## src/rtl/spi_cfg_pkg.sv

```systemverilog
// Shared definitions for the SPI configuration master: register map, frame format, FSM states.
// No logic; make_frame builds the 16-bit write frame {1'b1, addr, data}, MSB sent first.
// Imported by spi_cfg_master.
package spi_cfg_pkg;

  localparam int FRAME_W = 16;

  // Target register map
  localparam logic [6:0] ADDR_OUT_7_0   = 7'h00;
  localparam logic [6:0] ADDR_OUT_15_8  = 7'h01;
  localparam logic [6:0] ADDR_PWM_7_0   = 7'h02;
  localparam logic [6:0] ADDR_PWM_15_8  = 7'h03;
  localparam logic [6:0] ADDR_PWM_DUTY  = 7'h04;
  localparam logic [6:0] ADDR_MAX       = ADDR_PWM_DUTY;

  typedef enum logic [2:0] {
    IDLE,
    SETUP,
    SHIFT_HI,
    SHIFT_LO,
    HOLD,
    GAP
  } state_t;

  // Leading 1 marks the frame as a write.
  function automatic logic [FRAME_W-1:0] make_frame(input logic [6:0] addr,
                                                   input logic [7:0] data);
    return {1'b1, addr, data};
  endfunction

endpackage

```

## src/rtl/spi_cfg_rr_arb.sv

```systemverilog
// Two-way round-robin grant between requesters A and B.
// Grants are combinational; the pointer updates one cycle after an acceptance.
// A requester that is not granted simply waits; no state is kept for it.
module spi_cfg_rr_arb (
  input  logic clk,
  input  logic rst_n,
  input  logic a_valid,
  input  logic b_valid,
  input  logic a_take,
  input  logic b_take,
  output logic gnt_a,
  output logic gnt_b
);

  // 1 when A was served last, so B wins the next tie.
  logic prefer_b;

  // Move the pointer away from whichever requester was just accepted.
  always_ff @(posedge clk or negedge rst_n) begin
    if (!rst_n) begin
      prefer_b <= 1'b0;
    end else if (a_take) begin
      prefer_b <= 1'b1;
    end else if (b_take) begin
      prefer_b <= 1'b0;
    end
  end

  assign gnt_a = a_valid && (!b_valid || !prefer_b);
  assign gnt_b = b_valid && (!a_valid || prefer_b);

endmodule

```

## src/rtl/spi_cfg_master.sv

```systemverilog
// SPI write-only configuration master for two requesters; frames are {1, addr[6:0], data[7:0]}.
// nCS falls the cycle after acceptance and stays low 34*CLK_DIV cycles, then a 2*CLK_DIV gap.
// Ready is offered only in IDLE; SPI_CFG_ADDR_CHECK_EN rejects addr > ADDR_MAX with an err pulse.
module spi_cfg_master
  import spi_cfg_pkg::*;
#(
  parameter int CLK_DIV = 4
) (
  input  logic       clk,
  input  logic       rst_n,
  input  logic       a_valid,
  output logic       a_ready,
  input  logic [6:0] a_addr,
  input  logic [7:0] a_data,
  input  logic       b_valid,
  output logic       b_ready,
  input  logic [6:0] b_addr,
  input  logic [7:0] b_data,
  output logic       busy,
  output logic       done,
  output logic       err,
  output logic       SCLK,
  output logic       nCS,
  output logic       COPI
);

  localparam int              DIV_W    = $clog2(CLK_DIV);
  localparam logic [DIV_W-1:0] DIV_LAST = DIV_W'(CLK_DIV - 1);
  localparam logic [4:0]      LAST_BIT = 5'(FRAME_W - 1);

  state_t             state, state_nxt;
  logic [DIV_W-1:0]   div_cnt, div_nxt, div_inc;
  logic [4:0]         bit_cnt, bit_nxt;
  logic [FRAME_W-1:0] shreg, sh_nxt;
  logic               err_q, err_nxt;

  logic       gnt_a, gnt_b;
  logic       idle, div_last, frame_active;
  logic       acc_a, acc_b, acc;
  logic [6:0] acc_addr;
  logic [7:0] acc_data;
  logic       bad_addr;

  spi_cfg_rr_arb u_arb (
    .clk     (clk),
    .rst_n   (rst_n),
    .a_valid (a_valid),
    .b_valid (b_valid),
    .a_take  (acc_a),
    .b_take  (acc_b),
    .gnt_a   (gnt_a),
    .gnt_b   (gnt_b)
  );

  assign idle = (state == IDLE);

  // rst_n gate keeps ready low while reset is held even though state already reads IDLE.
  assign a_ready = rst_n && idle && gnt_a;
  assign b_ready = rst_n && idle && gnt_b;

  assign acc_a    = a_valid && a_ready;
  assign acc_b    = b_valid && b_ready;
  assign acc      = acc_a || acc_b;
  assign acc_addr = acc_a ? a_addr : b_addr;
  assign acc_data = acc_a ? a_data : b_data;

`ifdef SPI_CFG_ADDR_CHECK_EN
  assign bad_addr = (acc_addr > ADDR_MAX);
`else
  assign bad_addr = 1'b0;
`endif

  assign div_last = (div_cnt == DIV_LAST);
  assign div_inc  = div_last ? '0 : div_cnt + DIV_W'(1);

  // Next-state, counter and shift-register update for the frame sequencer.
  always_comb begin
    state_nxt = state;
    div_nxt   = '0;
    bit_nxt   = bit_cnt;
    sh_nxt    = shreg;
    err_nxt   = 1'b0;
    unique case (state)
      IDLE: begin
        bit_nxt = '0;
        if (acc) begin
          if (bad_addr) begin
            // Handshake completes but nothing is sent; stay in IDLE.
            err_nxt = 1'b1;
          end else begin
            state_nxt = SETUP;
            sh_nxt    = make_frame(acc_addr, acc_data);
          end
        end
      end
      SETUP: begin
        div_nxt = div_inc;
        if (div_last) state_nxt = SHIFT_HI;
      end
      SHIFT_HI: begin
        div_nxt = div_inc;
        if (div_last) begin
          // Next bit appears on COPI as SCLK falls.
          state_nxt = SHIFT_LO;
          sh_nxt    = {shreg[FRAME_W-2:0], 1'b0};
        end
      end
      SHIFT_LO: begin
        div_nxt = div_inc;
        if (div_last) begin
          if (bit_cnt == LAST_BIT) begin
            state_nxt = HOLD;
            bit_nxt   = '0;
          end else begin
            state_nxt = SHIFT_HI;
            bit_nxt   = bit_cnt + 5'd1;
          end
        end
      end
      HOLD: begin
        div_nxt = div_inc;
        if (div_last) state_nxt = GAP;
      end
      GAP: begin
        // Gap spans two divider periods; bit_cnt counts them.
        div_nxt = div_inc;
        if (div_last) begin
          if (bit_cnt == 5'd1) begin
            state_nxt = IDLE;
            bit_nxt   = '0;
          end else begin
            bit_nxt = bit_cnt + 5'd1;
          end
        end
      end
      default: state_nxt = IDLE;
    endcase
  end

  // State, counters, frame shift register and err pulse registers.
  always_ff @(posedge clk or negedge rst_n) begin
    if (!rst_n) begin
      state   <= IDLE;
      div_cnt <= '0;
      bit_cnt <= '0;
      shreg   <= '0;
      err_q   <= 1'b0;
    end else begin
      state   <= state_nxt;
      div_cnt <= div_nxt;
      bit_cnt <= bit_nxt;
      shreg   <= sh_nxt;
      err_q   <= err_nxt;
    end
  end

  assign frame_active = (state == SETUP) || (state == SHIFT_HI) ||
                        (state == SHIFT_LO) || (state == HOLD);

  assign SCLK = (state == SHIFT_HI);
  assign nCS  = !frame_active;
  assign COPI = frame_active && shreg[FRAME_W-1];
  assign busy = !idle;
  // First cycle of GAP is the cycle right after HOLD exits.
  assign done = (state == GAP) && (bit_cnt == 5'd0) && (div_cnt == '0);
  assign err  = err_q;

endmodule

```

## config.mk

```make
export PLATFORM = asap7
export DESIGN_NAME = spi_cfg_master
export DESIGN_NICKNAME = d
export VERILOG_FILES = /design/src/rtl/spi_cfg_pkg.sv /design/src/rtl/spi_cfg_rr_arb.sv /design/src/rtl/spi_cfg_master.sv
export SDC_FILE = /design/constraint.sdc
export NUM_CORES = 1
export LEC_CHECK = 0
export BUFFER_PORTS_ARGS = -buffer_cell BUFx2_ASAP7_75t_R
export CAP_MARGIN = 20
export CORE_MARGIN = 1
export CORE_UTILIZATION = 58
export CORNER = BC
export CTS_BUF_LIST = BUFx4_ASAP7_75t_R
export DETAILED_ROUTE_END_ITERATION = 10
export MAX_ROUTING_LAYER = M5
export PLACE_DENSITY = 0.86
export SYNTH_ARGS = -nofsm -noshare
export SYNTH_HDL_FRONTEND = slang
export SYNTH_HIERARCHICAL = 1
export SYNTH_MINIMUM_KEEP_SIZE = 0
export SYNTH_SLANG_ARGS = --single-unit
```

## constraint.sdc

```tcl
# times in ps, capacitances in fF
create_clock -name clk -period 240 [get_ports clk]
set_input_delay 12 -clock clk [delete_from_list [all_inputs] [get_ports clk]]
set_output_delay 12 -clock clk [all_outputs]
set_load 2 [all_outputs]
```

**Yosys cells after proc, flatten, opt, wreduce, memory -nomap -nowiden**

Cells that the tools add are included.
W data, S select, Z words.

- Register bits after elaboration: 27
- Bits of input ports: 34
- Output and inout bits: 8
- Logic and storage cells: 76

- Add/sub/neg operators: 2
- Equal/unequal tests: 15
- Muxes and demuxes: 23
- Reductions and logical operators: 31

Operator list:

| kind | count |
|---|---|
| $mux W16 | 2 |
| $pmux W16 S2 | 1 |
| $mux W3 | 8 |
| $mux W5 | 4 |
| $pmux W3 S6 | 1 |
| $pmux W5 S3 | 1 |
| $logic_and A1 B1 Y1 | 10 |
| $ne A2 B2 Y1 const B | 5 |
| $mux W8 | 1 |
| $mux W7 | 1 |
| $reduce_and A7 Y1 | 1 |
| $eq A3 B2 Y1 const B | 2 |
| $eq A3 B3 Y1 const B | 2 |
| $logic_or A1 B1 Y1 | 6 |
| $reduce_and A3 Y1 | 2 |
| $add A5 B1 Y5 const B | 1 |
| $eq A5 B1 Y1 const B | 1 |
| $eq A5 B4 Y1 const B | 1 |
| $logic_not A1 Y1 | 5 |
| $logic_not A5 Y1 | 1 |
| $reduce_or A5 Y1 | 1 |
| $mux W2 | 2 |
| $ne A2 B1 Y1 const B | 2 |
| $reduce_bool A2 Y1 | 2 |
| other kinds (7) | 8 |

**Depth between registers and ports, before layout**

Gate-level depths: netlist (run 1).

- Depth after elaboration: 8
- Depth in mapped cells: 7
- Mapped depth without buffers: 6

**Hierarchy**

Netlist (run 1), hierarchy kept.

Modules (own cells, without submodules):

| module | times used | cells an instance | area each (sq um) | sequential area each (sq um) |
|---|---|---|---|---|
| spi_cfg_master | 1 | 200 | 28.358 | 9.856 |
| spi_cfg_rr_arb | 1 | 7 | 0.860 | 0.379 |

**Least setup slack after synthesis (run 1)**

No wires, ideal clock.

- Kind: register to register
- Start point: register u_arb.prefer_b
- End point: register shreg[0]
- Library setup time: 14.7 ps
- Arrival: 179.0 ps
- Data required time: 225.3 ps
- Setup slack: 46.3 ps
- Stages on the path, launching flop included: 7
- Path buffers: 1
- Period minus slack after synthesis: 193.7 ps
- Cells stage by stage: DFFASRHQNx1 > OA21x2 > AND3x1 > OA21x2 > BUFx3 > OA22x2 > AO22x2

- Longest elaborated chain between the ends: 8
- Elaborated cells between the ends (all ways): 15
- Those cells by class: eq/ne: 1; mux: 3; reduce/logical: 11

RTL lines:

| what | RTL line | source |
|---|---|---|
| start: declaration | spi_cfg_rr_arb.sv:16 | `logic prefer_b;` |
| start signal: assignment | spi_cfg_rr_arb.sv:21 | `prefer_b <= 1'b0;` |
| start signal: assignment | spi_cfg_rr_arb.sv:23 | `prefer_b <= 1'b1;` |
| start signal: assignment | spi_cfg_rr_arb.sv:25 | `prefer_b <= 1'b0;` |
| $logic_not A1 Y1 * | spi_cfg_rr_arb.sv:29 | `assign gnt_a = a_valid && (!b_valid \|\| !prefer_b);` |
| $logic_or A1 B1 Y1 * | spi_cfg_rr_arb.sv:29 |  |
| $logic_and A1 B1 Y1 * | spi_cfg_rr_arb.sv:29 |  |
| via gnt_a | spi_cfg_master.sv:37 | `logic gnt_a, gnt_b;` |
| $logic_and A1 B1 Y1 * | spi_cfg_master.sv:58 | `assign a_ready = rst_n && idle && gnt_a;` |
| $logic_and A1 B1 Y1 * | spi_cfg_master.sv:61 | `assign acc_a = a_valid && a_ready;` |
| $mux W8 or $logic_or A1 B1 Y1 (tied branches) | spi_cfg_master.sv:65, spi_cfg_master.sv:63 |  |
| $mux W16 or $ne A2 B1 Y1 (tied branches) | - |  |
| $pmux W16 S2 or $reduce_and A3 Y1 (tied branches) | - |  |
| end signal: assignment | spi_cfg_master.sv:152 | `shreg <= sh_nxt;` |
| end: declaration | spi_cfg_master.sv:34 | `logic [FRAME_W-1:0] shreg, sh_nxt;` |

The timed path passes the listed nets; every way through them passes the cells marked *. The select of a mux whose other input is x is not followed.
A chain may end at the register's enable or synchronous reset.

**Worst setup path after layout (run 1)**

- Start point: register u_arb.prefer_b
- End point: register shreg[10]

- Longest elaborated chain between the ends: 8
- Elaborated cells between the ends (all ways): 15
- Those cells by class: eq/ne: 1; mux: 3; reduce/logical: 11

RTL lines:

| what | RTL line |
|---|---|
| $logic_not A1 Y1 * | spi_cfg_rr_arb.sv:29 |
| $logic_or A1 B1 Y1 * | spi_cfg_rr_arb.sv:29 |
| $logic_and A1 B1 Y1 * | spi_cfg_rr_arb.sv:29 |
| via gnt_a | spi_cfg_master.sv:37 |
| $logic_and A1 B1 Y1 * | spi_cfg_master.sv:58 |
| $logic_and A1 B1 Y1 * | spi_cfg_master.sv:61 |
| $mux W7 or $logic_or A1 B1 Y1 (tied branches) | spi_cfg_master.sv:64, spi_cfg_master.sv:63 |
| $mux W16 or $ne A2 B1 Y1 (tied branches) | - |
| $pmux W16 S2 or $reduce_and A3 Y1 (tied branches) | - |

Marked as above.

==> metrics.txt, run 1 <==
Synth Register Bits=27; clk buf depth=2; critical path's slowest cell=DFFASRHQNx1; Req. time, crit path=268 ps; Mapped Avg Cell Area=0.1411 um2; Pleak=16.95 nW; most frequent cells after synthesis=27 x DFFASRHQNx1, 24 x INVx1, 21 x OA21x2, 17 x AO221x1, 15 x OA22x2; total die area=82.76 um2; row cnt=25; clk sinks=27; Crit. End Element=register; Clk pwr share=8.6%; cell area after synthesis=29.22 um2; Inserted Diodes=0; Period minus WS final=225.0 ps; synth unique cells=36; critical path cell sequence=OA21x2 > AND3x1 > OA21x2 > NOR2x1 > AO22x1; total CTS buffers=3; Layout area overhead=21.01%; Ys Warns=33; Layout Nets=319; Setup CP Type=reg -> reg; Comb pwr share=58.1%; predominant post-synthesis flop cell=DFFASRHQNx1; sequential-to-total area share from yosys stat=35.03%; worst-margin pin slew=90.39 ps; Cell Pwr Density=29340 nW/um2; GR Overflow Total=0; top cells by area, synth=DFFASRHQNx1 35%, AO221x1 8.5%, OA22x2 7.5%; post-synthesis cell count=207; Hold Crit Class=in -> reg; Worst slew margin=71.75%; WP data arrival=253 ps; Setup Skew=2.450 ps; First-pass DRT Iterations=4; Via Count=2371; ys async rst share=100.0%; first-pass GRT wire length=988 um; crit-path most repeated cell=OA21x2; vias in the first global route=2249; Net Switching=0.4165 mW; max-slew violation count=0; leading area contributor after synthesis=DFFASRHQNx1; Fmax achieved=4445 MHz; chip height=9.097 um; TNS Setup=0 ps; core area=47.39 um2; status=complete, no violations; Pint=0.6208 mW; Placer Congestion=0.5756; period utilization=93.74%; RSZ-0062 raised after global routing=no; Yosys top cell area share=35.03%; Max-Cap Viols=0; CTS tree=done; Sw Ratio=40.15%; CTS root buf=BUFx4; DR WL/cell=1.811 um; largest net degree at the start of global routing=23; clock-pin slew on the worst setup and hold paths=20 ps; # port buffers=40; post-DP HPWL=432.4 um; Fin. Hold Viols=0; crit path max fanout=16; Max H-tree Level=1; vias per cell=7.099; DRC viols=0; share of post-route cells with drive strength above 1=45.42%; sequential share of power=33.3%; setup repair bufs after CTS=0; First DRT Iteration DRCs=98; endpoints failing setup=0; total routed wirelength=605 um; Worst VDD drop=7007 uV; startpoint types=register; worst skew pair latency=41 ps; Critical Path Max Stage Delay=53 ps; I/O pins=42; most common cell in the netlist=DFFASRHQNx1; Hold WS=2.467 ps; gr usage total=12.30%; post-route ant nets=0; initial core utilization=61.66%; Die Wd=9.097 um
[path summary, 6_finish.rpt]
kind / from / to / slack [ps] / cells past startpoint
min reg2reg: u_arb/prefer_b / u_arb/prefer_b / 42 / 1
min in group asynchronous: rst_n / u_arb/prefer_b / 8 / 4
max reg2reg: u_arb/prefer_b / shreg[10] / 15 / 5
min: b_valid / u_arb/prefer_b / 2 / 4
max in group asynchronous: rst_n / bit_cnt[2] / 209 / 4
max: u_arb/prefer_b / shreg[10] / 15 / 5
[layout make-up]
class / count / area (um2)
Clock buffer: 4 / 0.4082
Fill cell: 249 / 12.03
Inverter: 26 / 1.196
Multi-Input combinational cell: 136 / 16.17
Sequential cell: 27 / 10.24
Tap cell: 50 / 1.458
Tie cell: 28 / 1.225
Timing Repair Buffer: 63 / 4.666
[sequential cells by signal (all words and copies together), names as in the netlist]
signal / count
shreg: 16
u_arb/prefer_b: 1
div_cnt: 2
state: 3
bit_cnt: 5
[worst max-delay path: cells and delay by family (launching register included)]
family | cells | cell delay [ps]
AOI/OAI and AO/OA | 3 | 89
and+or+nand+nor | 2 | 67
DFF | 1 | 53
[cells by family (layout without fill, tap and decap cells)]
logic type	count (synthesis)	after routing	share of synthesized area [%]
AOI/OAI and AO/OA	85	85	37.62
xor gates and xnor gates	2	2	1.098
buffers and inverters	41	93	9.381
DFF	27	27	35.03
other	3	28	0.4491
and+or+nand+nor	49	49	16.42
[what timing repair did]
| action | in CTS | in global routing |
|---|---|---|
| endpoints found under the hold margin | 22 | 0 |
| resized for setup | 0 | 1 |
| endpoints found under the setup margin | 0 | 1 |
| hold buffers | 18 | 0 |
[power by group through the flow]
stage	clock network [mW]	registers, mW	logic, mW
finish	0.0894	0.345	0.602
CTS	0.0898	0.346	0.596
floorplan	0	0.336	0.545
global route	0.0933	0.350	0.625
global placement	0	0.349	0.581
detailed placement	0	0.351	0.588
[metrics by stage]
stage	instance area (um2)	worst slack, ps	instances	power [mW]	util (%)
3_5_place_dp	33.58	22.06	312	0.9388	70.86
2_1_floorplan	30.31	46.35	232	0.8808	-
4_1_cts	35.30	4.985	334	1.032	74.49
3_3_place_gp	33.58	27.22	312	0.9298	70.86
5_1_grt	35.36	9.786	334	1.068	74.62
6_report	35.36	15.02	334	1.037	74.62
[cell usage in the layout (no fill, tap or decap), types with 2 or more instances in the layout]
cell type    count
DFFASRHQNx1     27
AO22x1          11
BUFx2           58
INVx1           24
XNOR2x2          2
AO22x2           4
OAI21x1          4
OA21x2          21
AO221x1         17
BUFx3            5
NOR3x1           2
TIEHIx1         27
OR4x1            3
OR3x1            5
BUFx4            4
OA22x2          15
AND3x1          13
NOR2x1           9
AND2x2           7
AOI21x1          3
OA211x2          6
AND4x1           5
[layer usage]
metal	GRT usage [%]	wire [um]	up-vias
M1	-	-	898
M2	22.59	219	1275
M3	18.33	294	168
M4	1.899	66	30
M5	3.330	24	0
M6	-	0	0
M7	-	0	-
(Power assumes the default switching activity.)
==> inputs of run 2 (changes only) <==
--- a/config.mk
+++ b/config.mk
@@ -5,10 +5,11 @@
 export SDC_FILE = /design/constraint.sdc
 export NUM_CORES = 1
 export LEC_CHECK = 0
+export ABC_AREA = 1
 export BUFFER_PORTS_ARGS = -buffer_cell BUFx2_ASAP7_75t_R
 export CAP_MARGIN = 20
 export CORE_MARGIN = 1
-export CORE_UTILIZATION = 58
+export CORE_UTILIZATION = 59
 export CORNER = BC
 export CTS_BUF_LIST = BUFx4_ASAP7_75t_R
 export DETAILED_ROUTE_END_ITERATION = 10
==> metrics.txt, run 2 <==
sequential-to-total area share from yosys stat=30.30% (-4.7 points); WP data arrival=262 ps (+10 ps); worst hold path stage count=5 (+1); Yosys top cell area share=30.30% (-4.7 points); Layout Nets=389 (+22%); post-route ant nets=0 (unchanged); post-DP HPWL=461.6 um (+6.8%); leading area contributor after synthesis=DFFASRHQNx1; GR Overflow Total=0 (unchanged); Worst slew margin=70.78% (-0.98 points); TNS Setup=0 ps (unchanged); Fin. Hold Viols=0 (unchanged); Die Wd=9.566 um (+5.2%); most frequent cells in the layout=60 x BUFx2, 43 x NAND2x1, 37 x OAI21x1; Cell Pwr Density=26690 nW/um2 (-9.0%); Placer Congestion=0.5831 (+1.3%); DRC viols=0 (unchanged); Crit. End Element=register; total die area=91.51 um2 (+11%); Pleak=20.37 nW (+20%); Setup Skew=2.814 ps (+0.3639 ps); Via Count=2475 (+4.4%); Max H-tree Level=1 (unchanged); share of post-route cells with drive strength above 1=25.42% (-20 points); initial core utilization=61.74% (+0.076 points); First-pass DRT Iterations=2 (-2); predominant post-synthesis flop cell=DFFASRHQNx1; vias per cell=6.066 (-15%); clk sinks=27 (unchanged); max-slew violation count=0 (unchanged); Period minus WS final=232.9 ps (+7.947 ps); clock-pin slew on the worst setup and hold paths=23 ps (+3 ps); commonest non-fill, non-tap cell in the layout=BUFx2; Largest Register=shreg; Req. time, crit path=269 ps (+2 ps); status=complete, no violations; gr usage total=11.59% (-0.71 points); Hold WS=1.765 ps (-0.7021 ps); Fmax achieved=4293 MHz (-3.4%); vias in the first global route=2418 (+7.5%); Setup CP Type=reg -> reg; I/O pins=42 (unchanged); First DRT Iteration DRCs=55 (-44%); cell area after synthesis=33.78 um2 (+16%); total routed wirelength=627 um (+3.6%); most common cell in the netlist=NAND2x1; Max-Cap Viols=0 (unchanged); most frequent cells after synthesis=43 x NAND2x1, 37 x OAI21x1, 35 x INVx1, 34 x NOR2x1, 27 x DFFASRHQNx1; ys async rst share=100.0% (unchanged); R2R depth=8 (+3); post-synthesis cell count=275 (+33%); RSZ-0062 raised after global routing=no; period utilization=97.05% (+3.3 points); crit path max fanout=15 (-1); top cells by area, synth=DFFASRHQNx1 30%, OAI21x1 13%, NAND2x1 11%; worst skew pair latency=42 ps (about the same); Layout area overhead=19.94%; # port buffers=40 (unchanged); core area=54.72 um2 (+15%); Synth Register Bits=27 (unchanged); Inserted Diodes=0 (unchanged); startpoint types=register; CTS tree=done; total CTS buffers=3 (unchanged); Mapped Avg Cell Area=0.1228 um2 (-13%); Largest regs=shreg x16, bit_cnt x5, state x3; Reg2Reg Setup Slack=7 ps (-8 ps); first-pass GRT wire length=1048 um (+6.1%); DR WL/cell=1.537 um (-15%); CTS root buf=BUFx4; Ys Warns=33 (unchanged); synth unique cells=25 (-31%); worst-margin pin slew=93.51 ps (+3.123 ps); fill cell count=274 (+10%); largest net degree at the start of global routing=31 (+35%); chip height=9.566 um (+5.2%); row cnt=27 (+8.0%); max reg flops=16 (unchanged); Hold Crit Class=in -> reg; endpoints failing setup=0 (unchanged); Worst VDD drop=9374 uV (+34%); Final Instance Area=40.52 um2 (+15%); placed cell area=38.65 um2 (+15%); clk buf depth=2 (unchanged); setup repair bufs after CTS=0 (unchanged)
## run 2: cell types whose count changed after synthesis, moves of 17 or more
cell / previous run / this run
NAND2x1: 1 / 43
OAI21x1: 4 / 37
NOR2x1: 9 / 34
AOI21x1: 3 / 23
OA21x2: 21 / 3
AO221x1: 17 / 0
## run 2: final cells by class
type / count / area [um2] / share of cell area (%)
tap: 54 / 1.575 / 3.886
tie: 28 / 1.225 / 3.023
clock buffer: 3 / 0.3062 / 0.7557
sequential: 27 / 10.24 / 25.26
inverter: 38 / 1.706 / 4.210
clock inverter: 1 / 0.1021 / 0.2519
timing repair buffer: 68 / 5.132 / 12.67
multi-input combinational: 189 / 20.24 / 49.95
## run 2: what timing repair did
action / 4_1_cts / 5_1_grt
hold buffers: 20 / 0
hold endpoints to repair: 21 / 0
endpoints found under the setup margin: 0 / 0
resized for setup: 0 / 0
## run 2: report_power, final
| part | switching, mW | internal [mW] |
|---|---|---|
| clock network | 0.0568 | 0.0340 |
| logic | 0.437 | 0.236 |
| registers | 0.0700 | 0.248 |
| total | 0.564 | 0.517 |
## run 2: metrics by stage
step,utilization (%),instances,power (mW),setup slack (ps)
4_1_cts,74.05,408,1.081,8.460
3_5_place_dp,70.64,384,0.9832,18.05
3_3_place_gp,70.64,384,0.9741,22.44
5_1_grt,74.05,408,1.123,1.495
2_1_floorplan,-,300,0.9262,33.52
6_report,74.05,408,1.081,7.078
## run 2: cell families after synthesis
group	after synthesis	synth area share, %
other	3	0.3884
flip-flops	27	30.30
AO/OA/AOI/OAI	73	24.99
buffers and inverters	56	9.409
AND/OR/NAND/NOR	116	34.92
## run 2: final timing paths
kind | startpoint | endpoint
worst min-delay path | a_data[6] | shreg[6]
worst max register to register | state[0] | shreg[0]
max in group asynchronous | rst_n | bit_cnt[1]
min in group asynchronous | rst_n | u_arb/prefer_b
worst min register to register | u_arb/prefer_b | u_arb/prefer_b
worst max-delay path | state[0] | shreg[0]
## run 2: metal layers
metal	global-route usage, %	vias up	routed length (um)
M1	-	1002	-
M7	-	-	0
M4	1.746	32	50
M2	18.21	1306	210
M3	19.87	135	337
M5	2.927	0	28
M6	-	0	0
## run 2: worst max-delay path, stage by stage, from the launching register on
cell,delay [ps]
DFFASRHQNx1,66
NAND2x2,28
NOR2x2,18
NAND3x2,15
BUFx3,29
OA21x2,25
OAI21x1,7
BUFx2,18
OAI21x1,9
